## config.mk

```make
export PLATFORM = asap7
export DESIGN_NAME = load_store_unit
export DESIGN_NICKNAME = d
export VERILOG_FILES = /design/src/rtl/mem_pkg.sv /design/src/rtl/load_extend.sv /design/src/rtl/load_store_unit.sv
export SDC_FILE = /design/constraint.sdc
export NUM_CORES = 1
export LEC_CHECK = 0
export BUFFER_PORTS_ARGS = -buffer_cell BUFx2_ASAP7_75t_R
export CORE_ASPECT_RATIO = 1.5
export CORE_MARGIN = 3
export CORE_UTILIZATION = 44
export CORNER = BC
export CTS_CLUSTER_DIAMETER = 30
export DETAILED_ROUTE_END_ITERATION = 12
export PLACE_DENSITY = 0.79
export SLEW_MARGIN = 20
export SYNTH_ARGS = -nofsm -noshare
export SYNTH_HDL_FRONTEND = slang
export SYNTH_SLANG_ARGS = --single-unit
```

## constraint.sdc

```tcl
# times in ps, capacitances in fF
create_clock -name clk -period 190 [get_ports clk]
set_input_delay 38 -clock clk [delete_from_list [all_inputs] [get_ports clk]]
set_output_delay 38 -clock clk [all_outputs]
set_load 10 [all_outputs]
```

## src/rtl/mem_pkg.sv

```systemverilog
// Shared definitions for the load/store unit: funct3 codes, one-hot write
// enables, FSM state encoding and small decode helpers.
package mem_pkg;

  localparam logic [2:0] F3_B  = 3'b000;
  localparam logic [2:0] F3_H  = 3'b001;
  localparam logic [2:0] F3_W  = 3'b010;
  localparam logic [2:0] F3_BU = 3'b100;
  localparam logic [2:0] F3_HU = 3'b101;

  localparam logic [2:0] WE_NONE = 3'b000;
  localparam logic [2:0] WE_WORD = 3'b001;
  localparam logic [2:0] WE_HALF = 3'b010;
  localparam logic [2:0] WE_BYTE = 3'b100;

  typedef enum logic [1:0] {
    IDLE,
    ACCESS,
    WAIT,
    RESP
  } lsu_state_e;

  // The low two funct3 bits encode the access size for both loads and stores.
  function automatic logic [2:0] weCode(input logic [1:0] size);
    case (size)
      2'b00:   weCode = WE_BYTE;
      2'b01:   weCode = WE_HALF;
      2'b10:   weCode = WE_WORD;
      default: weCode = WE_NONE;
    endcase
  endfunction

  function automatic logic isIllegal(input logic [2:0] funct3, input logic write);
    isIllegal = (funct3 == 3'b011) || (funct3 == 3'b110) || (funct3 == 3'b111) ||
                (write && funct3[2]);
  endfunction

endpackage

```

## src/rtl/load_extend.sv

```systemverilog
// Combinational sign/zero extension of load data that memory has already
// shifted down to bit 0.
module load_extend
  import mem_pkg::*;
(
  input  logic [2:0]  i_funct3,
  input  logic [31:0] i_data,
  output logic [31:0] o_data
);

  always_comb begin
    o_data = i_data;
    case (i_funct3)
      F3_B:    o_data = {{24{i_data[7]}}, i_data[7:0]};
      F3_BU:   o_data = {24'd0, i_data[7:0]};
      F3_H:    o_data = {{16{i_data[15]}}, i_data[15:0]};
      F3_HU:   o_data = {16'd0, i_data[15:0]};
      default: o_data = i_data;
    endcase
  end

endmodule

```

## src/rtl/load_store_unit.sv

```systemverilog
// RV32I load/store unit: single outstanding access, IDLE/ACCESS/WAIT/RESP FSM.
// Define LSU_MISALIGN_TRAP_EN to reject misaligned halfword/word accesses.
module load_store_unit
  import mem_pkg::*;
#(
  parameter int MEM_LATENCY = 1
) (
  input  logic        clk,
  input  logic        rst,
  input  logic        req_valid,
  output logic        req_ready,
  input  logic        req_write,
  input  logic [2:0]  req_funct3,
  input  logic [31:0] req_addr,
  input  logic [31:0] req_wdata,
  output logic        resp_valid,
  output logic [31:0] resp_rdata,
  output logic        resp_err,
  output logic [2:0]  mem_write_enable,
  output logic [31:0] mem_addr,
  output logic [31:0] mem_data_in,
  input  logic [31:0] mem_data_out
);

  // WAIT holds MEM_LATENCY-1 cycles; the counter reloads with that count minus one.
  localparam logic [1:0] WAIT_INIT = (MEM_LATENCY > 2) ? 2'(MEM_LATENCY - 2) : 2'd0;

  lsu_state_e  r_state;
  logic        r_write;
  logic [2:0]  r_funct3;
  logic [31:0] r_addr;
  logic [31:0] r_wdata;
  logic [1:0]  r_waitCnt;
  logic [2:0]  r_memWe;
  logic        r_respValid;
  logic        r_respErr;

  logic        w_misalign;
  logic        w_illegal;
  logic [31:0] w_extData;

`ifdef LSU_MISALIGN_TRAP_EN
  assign w_misalign = ((req_funct3[1:0] == 2'b01) && req_addr[0]) ||
                      ((req_funct3[1:0] == 2'b10) && (req_addr[1:0] != 2'b00));
`else
  assign w_misalign = 1'b0;
`endif

  assign w_illegal = isIllegal(req_funct3, req_write) || w_misalign;

  always_ff @(posedge clk or posedge rst) begin
    if (rst) begin
      r_state     <= IDLE;
      r_write     <= 1'b0;
      r_funct3    <= 3'b000;
      r_addr      <= 32'd0;
      r_wdata     <= 32'd0;
      r_waitCnt   <= 2'd0;
      r_memWe     <= WE_NONE;
      r_respValid <= 1'b0;
      r_respErr   <= 1'b0;
    end else begin
      r_memWe     <= WE_NONE;
      r_respValid <= 1'b0;
      r_respErr   <= 1'b0;
      case (r_state)
        IDLE: begin
          if (req_valid) begin
            r_write  <= req_write;
            r_funct3 <= req_funct3;
            r_addr   <= req_addr;
            r_wdata  <= req_wdata;
            if (w_illegal) begin
              r_state     <= RESP;
              r_respValid <= 1'b1;
              r_respErr   <= 1'b1;
            end else begin
              r_state <= ACCESS;
              if (req_write) r_memWe <= weCode(req_funct3[1:0]);
            end
          end
        end
        ACCESS: begin
          if (r_write || (MEM_LATENCY <= 1)) begin
            r_state     <= RESP;
            r_respValid <= 1'b1;
          end else begin
            r_state   <= WAIT;
            r_waitCnt <= WAIT_INIT;
          end
        end
        WAIT: begin
          if (r_waitCnt == 2'd0) begin
            r_state     <= RESP;
            r_respValid <= 1'b1;
          end else begin
            r_waitCnt <= r_waitCnt - 2'd1;
          end
        end
        RESP: r_state <= IDLE;
        default: r_state <= IDLE;
      endcase
    end
  end

  load_extend u_load_extend (
    .i_funct3 (r_funct3),
    .i_data   (mem_data_out),
    .o_data   (w_extData)
  );

  assign req_ready        = (r_state == IDLE) && !rst;
  assign resp_valid       = r_respValid;
  assign resp_err         = r_respErr;
  assign resp_rdata       = (r_state == RESP && !r_write && !r_respErr) ? w_extData : 32'd0;
  assign mem_write_enable = r_memWe;
  assign mem_addr         = r_addr;
  assign mem_data_in      = r_wdata;

endmodule
```

==> flow_metrics.env, run 1 <==
export IMPL_outcome="finished with violations"
export IMPL_violations="negative setup slack"
export IMPL_drt_iter0_markers=85
export IMPL_power_density_nw_per_um2=52120
export IMPL_hold_class="input pin to flip-flop"
export IMPL_cts_max_level=3
export IMPL_avgViaCountPerCell=5.538
export IMPL_clock_latency_ps=46
export IMPL_cap_violations=0
export IMPL_p_clk_frac=0.081
export IMPL_clk_path_buf_depth=2
export IMPL_vias=4574
export IMPL_synth_area_top_cells="DFFASRHQNx1 (52%), OA21x2 (16%), NAND2x1 (11%)"
export IMPL_finalWorstSetupSlack_ps=-42.83
export IMPL_grt_usage=0.06757
export IMPL_cp_data_arrival_time_ps=195
export IMPL_syn_area_um2=56.00
export IMPL_slew_viol_final=0
export IMPL_synthArstFlopShare=1.000
export IMPL_synth_top_flop_cell="DFFASRHQNx1"
export IMPL_p_switching_mw=2.149
export IMPL_max_stage_delay_ps=47
export IMPL_critPathBufInv=1
export IMPL_hold_violations=0
export IMPL_initial_core_util=0.4519
export IMPL_wl_per_cell_um=2.205
export IMPL_tightest_slew_ps=97.81
export IMPL_slew_headroom=0.6944
export IMPL_regArea_um2=29.19
export IMPL_rows=50
export IMPL_crit_chain="AND2x2, AO21x2, AND3x4, OA21x2, BUFx6f"
export IMPL_multiInputGateArea_um2=21.24
export IMPL_dpl_hpwl_um=1445
export IMPL_yosysMostFrequentCell="OA21x2"
export IMPL_dieWidth_um=15.21
export IMPL_cts_root_buf="BUFx4"
export IMPL_finalSetupTns_ps=-1271
export IMPL_path_clk_slew_ps=20
export IMPL_max_freq_mhz=4295
export IMPL_drive_above_1_share=0.5579
export IMPL_clock_skew_final_ps=2.393
export IMPL_seq_area_frac_synth=0.5212
export IMPL_cts_sinks=77
export IMPL_io_pins=205
export IMPL_cp_end_kind="output pin"
export IMPL_fp_coreArea_um2=123.9
export IMPL_grt_max_degree=41
export IMPL_syn_inst=396
export IMPL_grt_pass1_wl_um=2523
export IMPL_post_dp_cell_area_um2=76.66
export IMPL_place_ws_ps=-12.79
export IMPL_setup_viol=33
export IMPL_synth_distinct_cells=21
export IMPL_leakagePower_nw=50.12
export IMPL_overflow=0
export IMPL_synth_area_per_cell_um2=0.1414
export IMPL_timing_final_crit_share=1.225
export IMPL_cp_required_ps=152
export IMPL_areaGrowthSynthToFinish_pct=50.90
export IMPL_synth_seq_cells=77
export IMPL_startpoint_type="flip-flop"
export IMPL_cts_buffers=9
export IMPL_layout_cells_non_filler=826
export IMPL_hold_ws_ps=2.543
export IMPL_fin_area_um2=84.51
export IMPL_path_class="flip-flop to output pin"
export IMPL_fin_crit_ps=232.8
export IMPL_ys_warn_count=1
export IMPL_ant_nets=0
export IMPL_place_congestion=0.5507
export IMPL_ir_drop_uv=12130
export IMPL_dr_pass1_iters=2
export IMPL_synthTopCellsByCount="OA21x2 (87), INVx1 (80), DFFASRHQNx1 (77), NAND2x1 (69), AND2x2 (33)"
export IMPL_power_frac_comb=0.638
export IMPL_place_inst=773
export IMPL_crit_slowest_cell="DFFASRHQNx1"
export IMPL_wl_um=1821
export IMPL_p_sw_frac=0.4878
export IMPL_port_buffers=204
export IMPL_cp_max_fo=8
export IMPL_fill_cells=608
export IMPL_antennaDiodeCount=0
export IMPL_p_total_mw=4.405
export IMPL_crit_family="flip-flops"
export IMPL_dieArea_um2=301.4
export IMPL_fin_nets=824
export IMPL_pwr_share_seq=0.281
export IMPL_drc_errors=0
export IMPL_utilization=0.6819
export IMPL_die_y_um=19.82
export IMPL_synth_top_cell_by_area="DFFASRHQNx1"
export IMPL_p_int_mw=2.256
export IMPL_cts_tree="done"
export IMPL_grt_pass1_vias=4338
export IMPL_rsz0062_at_grt="yes"
export IMPL_synth_top_area_share=0.5212
[power by group through the flow]
stage / combinational (mW) / clock, mW / sequential, mW
finish: 2.81 / 0.359 / 1.24
floorplan: 2.10 / 0 / 1.24
global placement: 2.58 / 0 / 1.25
global route: 2.90 / 0.383 / 1.25
detailed placement: 2.61 / 0 / 1.25
CTS: 2.78 / 0.365 / 1.24
[kinds of logic (layout without fill, tap and decap cells)]
group,count (synthesis),after routing,synth area share
other,1,77,0.0007810
and+or+nand+nor,116,119,0.1861
AOI/OAI and AO/OA,101,101,0.1820
DFF,77,77,0.5212
buffers and inverters,101,352,0.1099
[layout make-up]
type	count	share of cell area
tap	100	0.03451
tie	77	0.03986
clock inverter	6	0.005521
inverter	80	0.04175
timing repair buffer	256	0.2698
clock buffer	10	0.01173
multi-input combinational	220	0.2514
sequential	77	0.3454
[flip-flops by register name (all words and copies together) (netlist names), 2 cells and up]
register,cells
r_waitCnt,2
r_state,2
mem_addr,32
r_funct3,3
mem_write_enable,3
mem_data_in,32
[metal layers]
metal	track usage	part of all wire	routed length, um
M6	0	0	0
M4	0.06968	0.20	369
M2	0.1235	0.33	601
M7	0	0	0
M3	0.1105	0.39	706
M5	0.03630	0.079	143
[what timing repair did]
action	4_1_cts	5_1_grt
endpoints found under the hold margin	0	20
hold buffers	0	20
pin swaps	15	2
resized for setup	109	6
endpoints found under the setup margin	33	90
setup buffers	8	0
gates cloned	2	7
[cells in the final DEF, fill, tap and decap left out, types with 2 or more instances in the layout]
master       count
BUFx3           15
AND3x1           4
NAND2x2          2
BUFx12f          4
BUFx4           12
NOR2x1           2
INVx3            5
BUFx2          192
INVx2            2
AND3x4           2
OA21x2          87
BUFx4f           2
BUFx6f          41
AND2x2          33
TIEHIx1         77
AO21x1          11
INVx1           78
DFFASRHQNx1     77
NAND2x1         68
[final timing paths]
check | from | endpoint | slack, ps | cells after the start
max | r_funct3[0] | resp_rdata[20] | -43 | 5
min | req_wdata[21] | mem_data_in[21] | 3 | 2
max reg2reg | r_state[1] | mem_addr[26] | 5 | 7
min reg2reg | r_waitCnt[1] | r_waitCnt[1] | 44 | 1
max in group asynchronous | rst | mem_addr[8] | 143 | 3
min in group asynchronous | rst | mem_data_in[7] | 18 | 3
No activity file was read; power rests on OpenSTA's default activity.
==> inputs of run 2 (changes only) <==
--- a/config.mk
+++ b/config.mk
@@ -6,13 +6,13 @@
 export NUM_CORES = 1
 export LEC_CHECK = 0
 export BUFFER_PORTS_ARGS = -buffer_cell BUFx2_ASAP7_75t_R
-export CORE_ASPECT_RATIO = 1.5
+export CORE_ASPECT_RATIO = 0.9
 export CORE_MARGIN = 3
 export CORE_UTILIZATION = 44
 export CORNER = BC
 export CTS_CLUSTER_DIAMETER = 30
 export DETAILED_ROUTE_END_ITERATION = 12
-export PLACE_DENSITY = 0.79
+export PLACE_DENSITY = 0.83
 export SLEW_MARGIN = 20
 export SYNTH_ARGS = -nofsm -noshare
 export SYNTH_HDL_FRONTEND = slang
==> run 2 against run 1 <==
The flow still finishes with violations (negative setup slack). Largest cell class unchanged. Via count grew 1.3%. Design area shrank 2.0%. Utilization grew 0.053 points. Count of clock-buffer cells in the layout grew 1. Final cell count shrank 4.7%. Largest power group unchanged. Non-clock buffer count shrank 15.
==> flow_metrics.env, run 2 (synthesized netlist as in run 1, its figures left out) <==
export IMPL_cts_sinks=77
export IMPL_grt_pass1_vias=4286
export IMPL_dieWidth_um=17.89
export IMPL_drc_errors=0
export IMPL_vias=4634
export IMPL_layout_common_cells="BUFx2 (179), OA21x2 (87), DFFASRHQNx1 (77), TIEHIx1 (77), INVx1 (76)"
export IMPL_p_clk_frac=0.089
export IMPL_worstHoldEndpoint="mem_data_in[11]"
export IMPL_hold_violations=0
export IMPL_pwr_share_seq=0.280
export IMPL_rsz0062_at_grt="yes"
export IMPL_cts_buffers=9
export IMPL_die_y_um=16.70
export IMPL_grt_max_degree=42
export IMPL_p_sw_frac=0.4856
export IMPL_power_frac_comb=0.631
export IMPL_fin_nets=809
export IMPL_p_total_mw=4.435
export IMPL_wl_um=1814
export IMPL_leakagePower_nw=49.21
export IMPL_fin_crit_ps=231.9
export IMPL_outcome="finished with violations"
export IMPL_ant_nets=0
export IMPL_wl_per_cell_um=2.305
export IMPL_dr_pass1_iters=2
export IMPL_overflow=0
export IMPL_cts_root_buf="BUFx4"
export IMPL_cp_data_arrival_time_ps=194
export IMPL_cts_tree="done"
export IMPL_hold_path_depth=2
export IMPL_place_congestion=0.5505
export IMPL_p_switching_mw=2.153
export IMPL_drt_iter0_markers=104
export IMPL_timing_final_crit_share=1.221
export IMPL_avgViaCountPerCell=5.888
export IMPL_clock_skew_final_ps=2.809
export IMPL_clk_path_buf_depth=2
export IMPL_cp_required_ps=152
export IMPL_violations="negative setup slack"
export IMPL_p_int_mw=2.281
export IMPL_rows=38
export IMPL_cap_violations=0
export IMPL_antennaDiodeCount=0
export IMPL_areaGrowthSynthToFinish_pct=47.85
export IMPL_cp_max_fo=11
export IMPL_grt_pass1_wl_um=2594
export IMPL_holdCritStartpoint="req_wdata[11]"
export IMPL_tightest_slew_ps=97.67
export IMPL_dpl_hpwl_um=1442
export IMPL_place_ws_ps=-12.37
export IMPL_max_freq_mhz=4312
export IMPL_finalWorstSetupSlack_ps=-41.91
export IMPL_startpoint_type="flip-flop"
export IMPL_fill_cells=585
export IMPL_port_buffers=204
export IMPL_path_clk_slew_ps=19
export IMPL_ff2ff_setup_slack_ps=6
export IMPL_grt_usage=0.06969
export IMPL_drive_above_1_share=0.5499
export IMPL_fp_coreArea_um2=121.3
export IMPL_slew_viol_final=0
export IMPL_layout_commonest_cell="BUFx2"
export IMPL_power_density_nw_per_um2=53560
export IMPL_worstRegToRegCells=7
export IMPL_r2r_start="r_state[1]"
export IMPL_cts_max_level=3
export IMPL_slew_headroom=0.6948
export IMPL_dieArea_um2=298.8
export IMPL_r2r_end="mem_addr[12]"
export IMPL_initial_core_util=0.4615
export IMPL_path_class="flip-flop to output pin"
export IMPL_clock_latency_ps=47
export IMPL_setup_viol=32
export IMPL_ir_drop_uv=13610
export IMPL_io_pins=205
export IMPL_cp_end_kind="output pin"
export IMPL_hold_class="input pin to flip-flop"
[run 2: cell count changes in the layout (fill, tap and decap cells not counted), sizes merged]
cell  delta
BUF     -14
INV      -1
[run 2: power groups by stage]
stage	combinational, mW	clock, mW	sequential, mW
2_1_floorplan	2.10	0	1.24
3_3_place_gp	2.59	0	1.25
3_5_place_dp	2.62	0	1.25
4_1_cts	2.76	0.402	1.24
5_1_grt	2.89	0.420	1.26
6_report	2.80	0.396	1.24
[run 2: metrics by stage]
stage / instance area (um2) / TNS, ps / util / cells / hold slack [ps]
2_1_floorplan: 59.44 / -43.25 / - / 472 / 36.79
3_3_place_gp: 76.11 / -152.3 / 0.6273 / 750 / 42.29
3_5_place_dp: 76.11 / -219.4 / 0.6273 / 750 / 42.29
4_1_cts: 81.17 / -1295 / 0.6690 / 775 / 1.354
5_1_grt: 82.80 / -1495 / 0.6824 / 787 / 0.07224
6_report: 82.80 / -1291 / 0.6824 / 787 / 2.732
[run 2: timing repair]
| action | CTS | global route |
|---|---|---|
| hold buffers | 0 | 7 |
| gates resized for setup | 102 | 10 |
| hold endpoints to repair | 0 | 7 |
| endpoints found under the setup margin | 33 | 70 |
| gates cloned | 3 | 3 |
| setup buffers | 6 | 2 |
| pin swaps | 5 | 4 |
[run 2: area by class of cell]
| class | count | area (um2) | area share |
|---|---|---|---|
| Tap cell | 76 | 2.216 | 0.02677 |
| Clock buffer | 11 | 1.268 | 0.01532 |
| Inverter | 80 | 3.558 | 0.04297 |
| Clock inverter | 5 | 0.4082 | 0.004930 |
| Tie cell | 77 | 3.368 | 0.04068 |
| Multi-Input combinational cell | 220 | 21.20 | 0.2560 |
| Timing Repair Buffer | 241 | 21.59 | 0.2608 |
| Sequential cell | 77 | 29.19 | 0.3525 |
[run 2: per-layer routing]
layer  wire length, um  global-route usage  vias up
M5                 136             0.03557        2
M4                 418             0.07192       81
M3                 663              0.1058      370
M6                   0                   0        0
M2                 595              0.1380     2429
M7                   0                   0        -
M1                   -                   -     1752
[run 2: how the worst max path moves through the flow]
stage                          startpoint        endpoint  slack (ps)  depth (start not counted)
after floorplan                r_state[1]   resp_rdata[2]          -4                          4
after global placement    mem_data_out[7]  resp_rdata[16]         -10                          6
after detailed placement  mem_data_out[7]  resp_rdata[20]         -12                          6
after CTS                      r_state[1]  resp_rdata[18]         -42                          5
after global routing           r_state[1]  resp_rdata[12]         -48                          5
final                          r_state[1]   resp_rdata[3]         -42                          5
[run 2: critical path: stages, from the launching register on]
cell and delay (ps):
DFFASRHQNx1 47, INVx2 9, AND4x2 34, BUFx6f 18, AND2x2 18, BUFx6f 16
==> inputs of run 3 (changes only) <==
--- a/config.mk
+++ b/config.mk
@@ -8,11 +8,12 @@
 export BUFFER_PORTS_ARGS = -buffer_cell BUFx2_ASAP7_75t_R
 export CORE_ASPECT_RATIO = 0.9
 export CORE_MARGIN = 3
-export CORE_UTILIZATION = 44
+export CORE_UTILIZATION = 49
 export CORNER = BC
 export CTS_CLUSTER_DIAMETER = 30
 export DETAILED_ROUTE_END_ITERATION = 12
-export PLACE_DENSITY = 0.83
+export PLACE_DENSITY = 0.87
+export REMOVE_ABC_BUFFERS = 1
 export SLEW_MARGIN = 20
 export SYNTH_ARGS = -nofsm -noshare
 export SYNTH_HDL_FRONTEND = slang
==> constraint.sdc (replaced) <==
# times in ps, capacitances in fF
create_clock -name clk -period 230 [get_ports clk]
set_input_delay 46 -clock clk [delete_from_list [all_inputs] [get_ports clk]]
set_output_delay 46 -clock clk [all_outputs]
set_load 10 [all_outputs]
==> run 3 against run 2 <==
The flow still finishes with violations (negative setup slack). Die area is 6.7% lower. Global-route usage rose by 0.40 points. Final cell count shrank 3.3%. Design area is 1.7% lower. Hold slack gained 8.1 ps. Register-to-register slack improved by 24 ps. Clock power down 9.1%. Wire length is 2.0% lower. Largest cell class unchanged. Largest power group unchanged.
==> flow_metrics.env, run 3 (synthesized netlist as in run 1, its figures left out) <==
export IMPL_dieArea_um2=278.7
export IMPL_grt_usage=0.07370
export IMPL_antennaDiodeCount=0
export IMPL_cts_hold_buffers=0
export IMPL_dr_pass1_iters=4
export IMPL_vias=4435
export IMPL_grt_max_degree=29
export IMPL_ant_nets=0
export IMPL_startpoint_type="flip-flop"
export IMPL_ir_drop_uv=17670
export IMPL_overflow=0
export IMPL_cts_sinks=77
export IMPL_wl_per_cell_um=2.336
export IMPL_routed_top_layer="M5"
export IMPL_fin_crit_ps=252.9
export IMPL_cp_max_fo=16
export IMPL_drive_above_1_share=0.5283
export IMPL_rows=36
export IMPL_violations="negative setup slack"
export IMPL_tightest_slew_ps=101.0
export IMPL_cp_data_arrival_time_ps=207
export IMPL_slew_viol_final=0
export IMPL_outcome="finished with violations"
export IMPL_layout_commonest_cell="BUFx2"
export IMPL_drc_errors=0
export IMPL_initial_core_util=0.5130
export IMPL_cts_root_buf="BUFx4"
export IMPL_hold_violations=0
export IMPL_cp_required_ps=184
export IMPL_rsz0062_at_grt="yes"
export IMPL_cap_violations=0
export IMPL_cts_tree="done"
export IMPL_power_density_nw_per_um2=44770
export IMPL_grt_pass1_vias=4306
export IMPL_max_freq_mhz=3954
export IMPL_m2_length_um=561
export IMPL_dpl_hpwl_um=1423
export IMPL_place_ws_ps=16.32
export IMPL_fp_coreArea_um2=109.2
export IMPL_drt_iter0_markers=52
export IMPL_timing_final_crit_share=1.100
export IMPL_layout_common_cells="BUFx2 (172), OA21x2 (87), INVx1 (78)"
export IMPL_dr_wl_m4_um=382
export IMPL_avgViaCountPerCell=5.828
export IMPL_clk_path_buf_depth=2
export IMPL_leakagePower_nw=47.70
export IMPL_cts_buffers=9
export IMPL_finalWorstSetupSlack_ps=-22.91
export IMPL_hold_ws_ps=10.85
export IMPL_fin_nets=788
export IMPL_port_buffers=204
export IMPL_dieWidth_um=17.27
export IMPL_hold_class="input pin to flip-flop"
export IMPL_setup_viol=32
export IMPL_grt_pass1_wl_um=2545
export IMPL_place_congestion=0.5377
export IMPL_path_class="flip-flop to output pin"
export IMPL_clock_skew_final_ps=2.785
export IMPL_path_clk_slew_ps=20
export IMPL_finalSetupTns_ps=-580.7
export IMPL_m3WireLength_um=694
export IMPL_cts_max_level=3
export IMPL_clock_latency_ps=46
export IMPL_areaGrowthSynthToFinish_pct=45.35
export IMPL_die_y_um=16.14
export IMPL_cp_end_kind="output pin"
export IMPL_slew_headroom=0.6843
export IMPL_wl_um=1778
export IMPL_ff2ff_setup_slack_ps=30
export IMPL_fill_cells=514
export IMPL_io_pins=205
-- run 3: changes by cell type in the layout (fill, tap and decap cells not counted), sizes merged --
cell  before  now
INV       85   83
OR2        3    1
BUF      252  235
AND3       7    6
-- run 3: path summary, 6_finish.rpt --
check / start / end / cells after the start
max in group asynchronous: rst / r_write / 3
worst min register to register: r_waitCnt[1] / r_waitCnt[1] / 1
worst max-delay path: r_funct3[0] / resp_rdata[24] / 6
min in group asynchronous: rst / mem_data_in[2] / 2
worst max register to register: r_state[1] / mem_data_in[2] / 7
worst min-delay path: req_wdata[24] / mem_data_in[24] / 2
-- run 3: where the power goes --
part | switching [mW] | internal, mW | total [mW]
Clock | 0.179 | 0.181 | 0.360
Sequential | 0.175 | 0.845 | 1.02
Combinational | 1.40 | 0.866 | 2.26
-- run 3: worst max-delay path, cell delays in order (launching register included) --
cell,delay [ps]
DFFASRHQNx1,51
AND2x2,22
AO21x1,16
AND3x1,15
BUFx6f,17
OA21x2,19
BUFx6f,16
-- run 3: routing by layer --
metal	vias to the layer above	track usage
M7	-	0
M3	351	0.1223
M6	0	0
M5	0	0.03716
M4	91	0.07565
M2	2288	0.1345
M1	1705	-
-- run 3: what timing repair did --
item,CTS,global route
gates cloned,2,1
pin swaps,5,4
setup buffers,4,1
resized for setup,104,9
endpoints found under the setup margin,32,32
-- run 3: final cells by class --
| class | count | area [um2] | share of cell area |
|---|---|---|---|
| sequential | 77 | 29.19 | 0.3586 |
| multi-input combinational | 217 | 21.10 | 0.2592 |
| timing repair buffer | 223 | 20.27 | 0.2490 |
| inverter | 80 | 3.528 | 0.04335 |
| tie | 77 | 3.368 | 0.04138 |
| tap | 72 | 2.100 | 0.02579 |
| clock buffer | 12 | 1.560 | 0.01917 |
| clock inverter | 3 | 0.2916 | 0.003582 |
-- run 3: per-stage QoR --
| stage | std cells | utilization | power, mW | area, um2 |
|---|---|---|---|---|
| 2_1_floorplan | 451 | - | 2.680 | 56.67 |
| 3_3_place_gp | 738 | 0.6872 | 3.127 | 75.03 |
| 3_5_place_dp | 738 | 0.6872 | 3.149 | 75.03 |
| 4_1_cts | 759 | 0.7386 | 3.635 | 80.64 |
| 5_1_grt | 761 | 0.7456 | 3.751 | 81.40 |
| 6_report | 761 | 0.7456 | 3.645 | 81.40 |
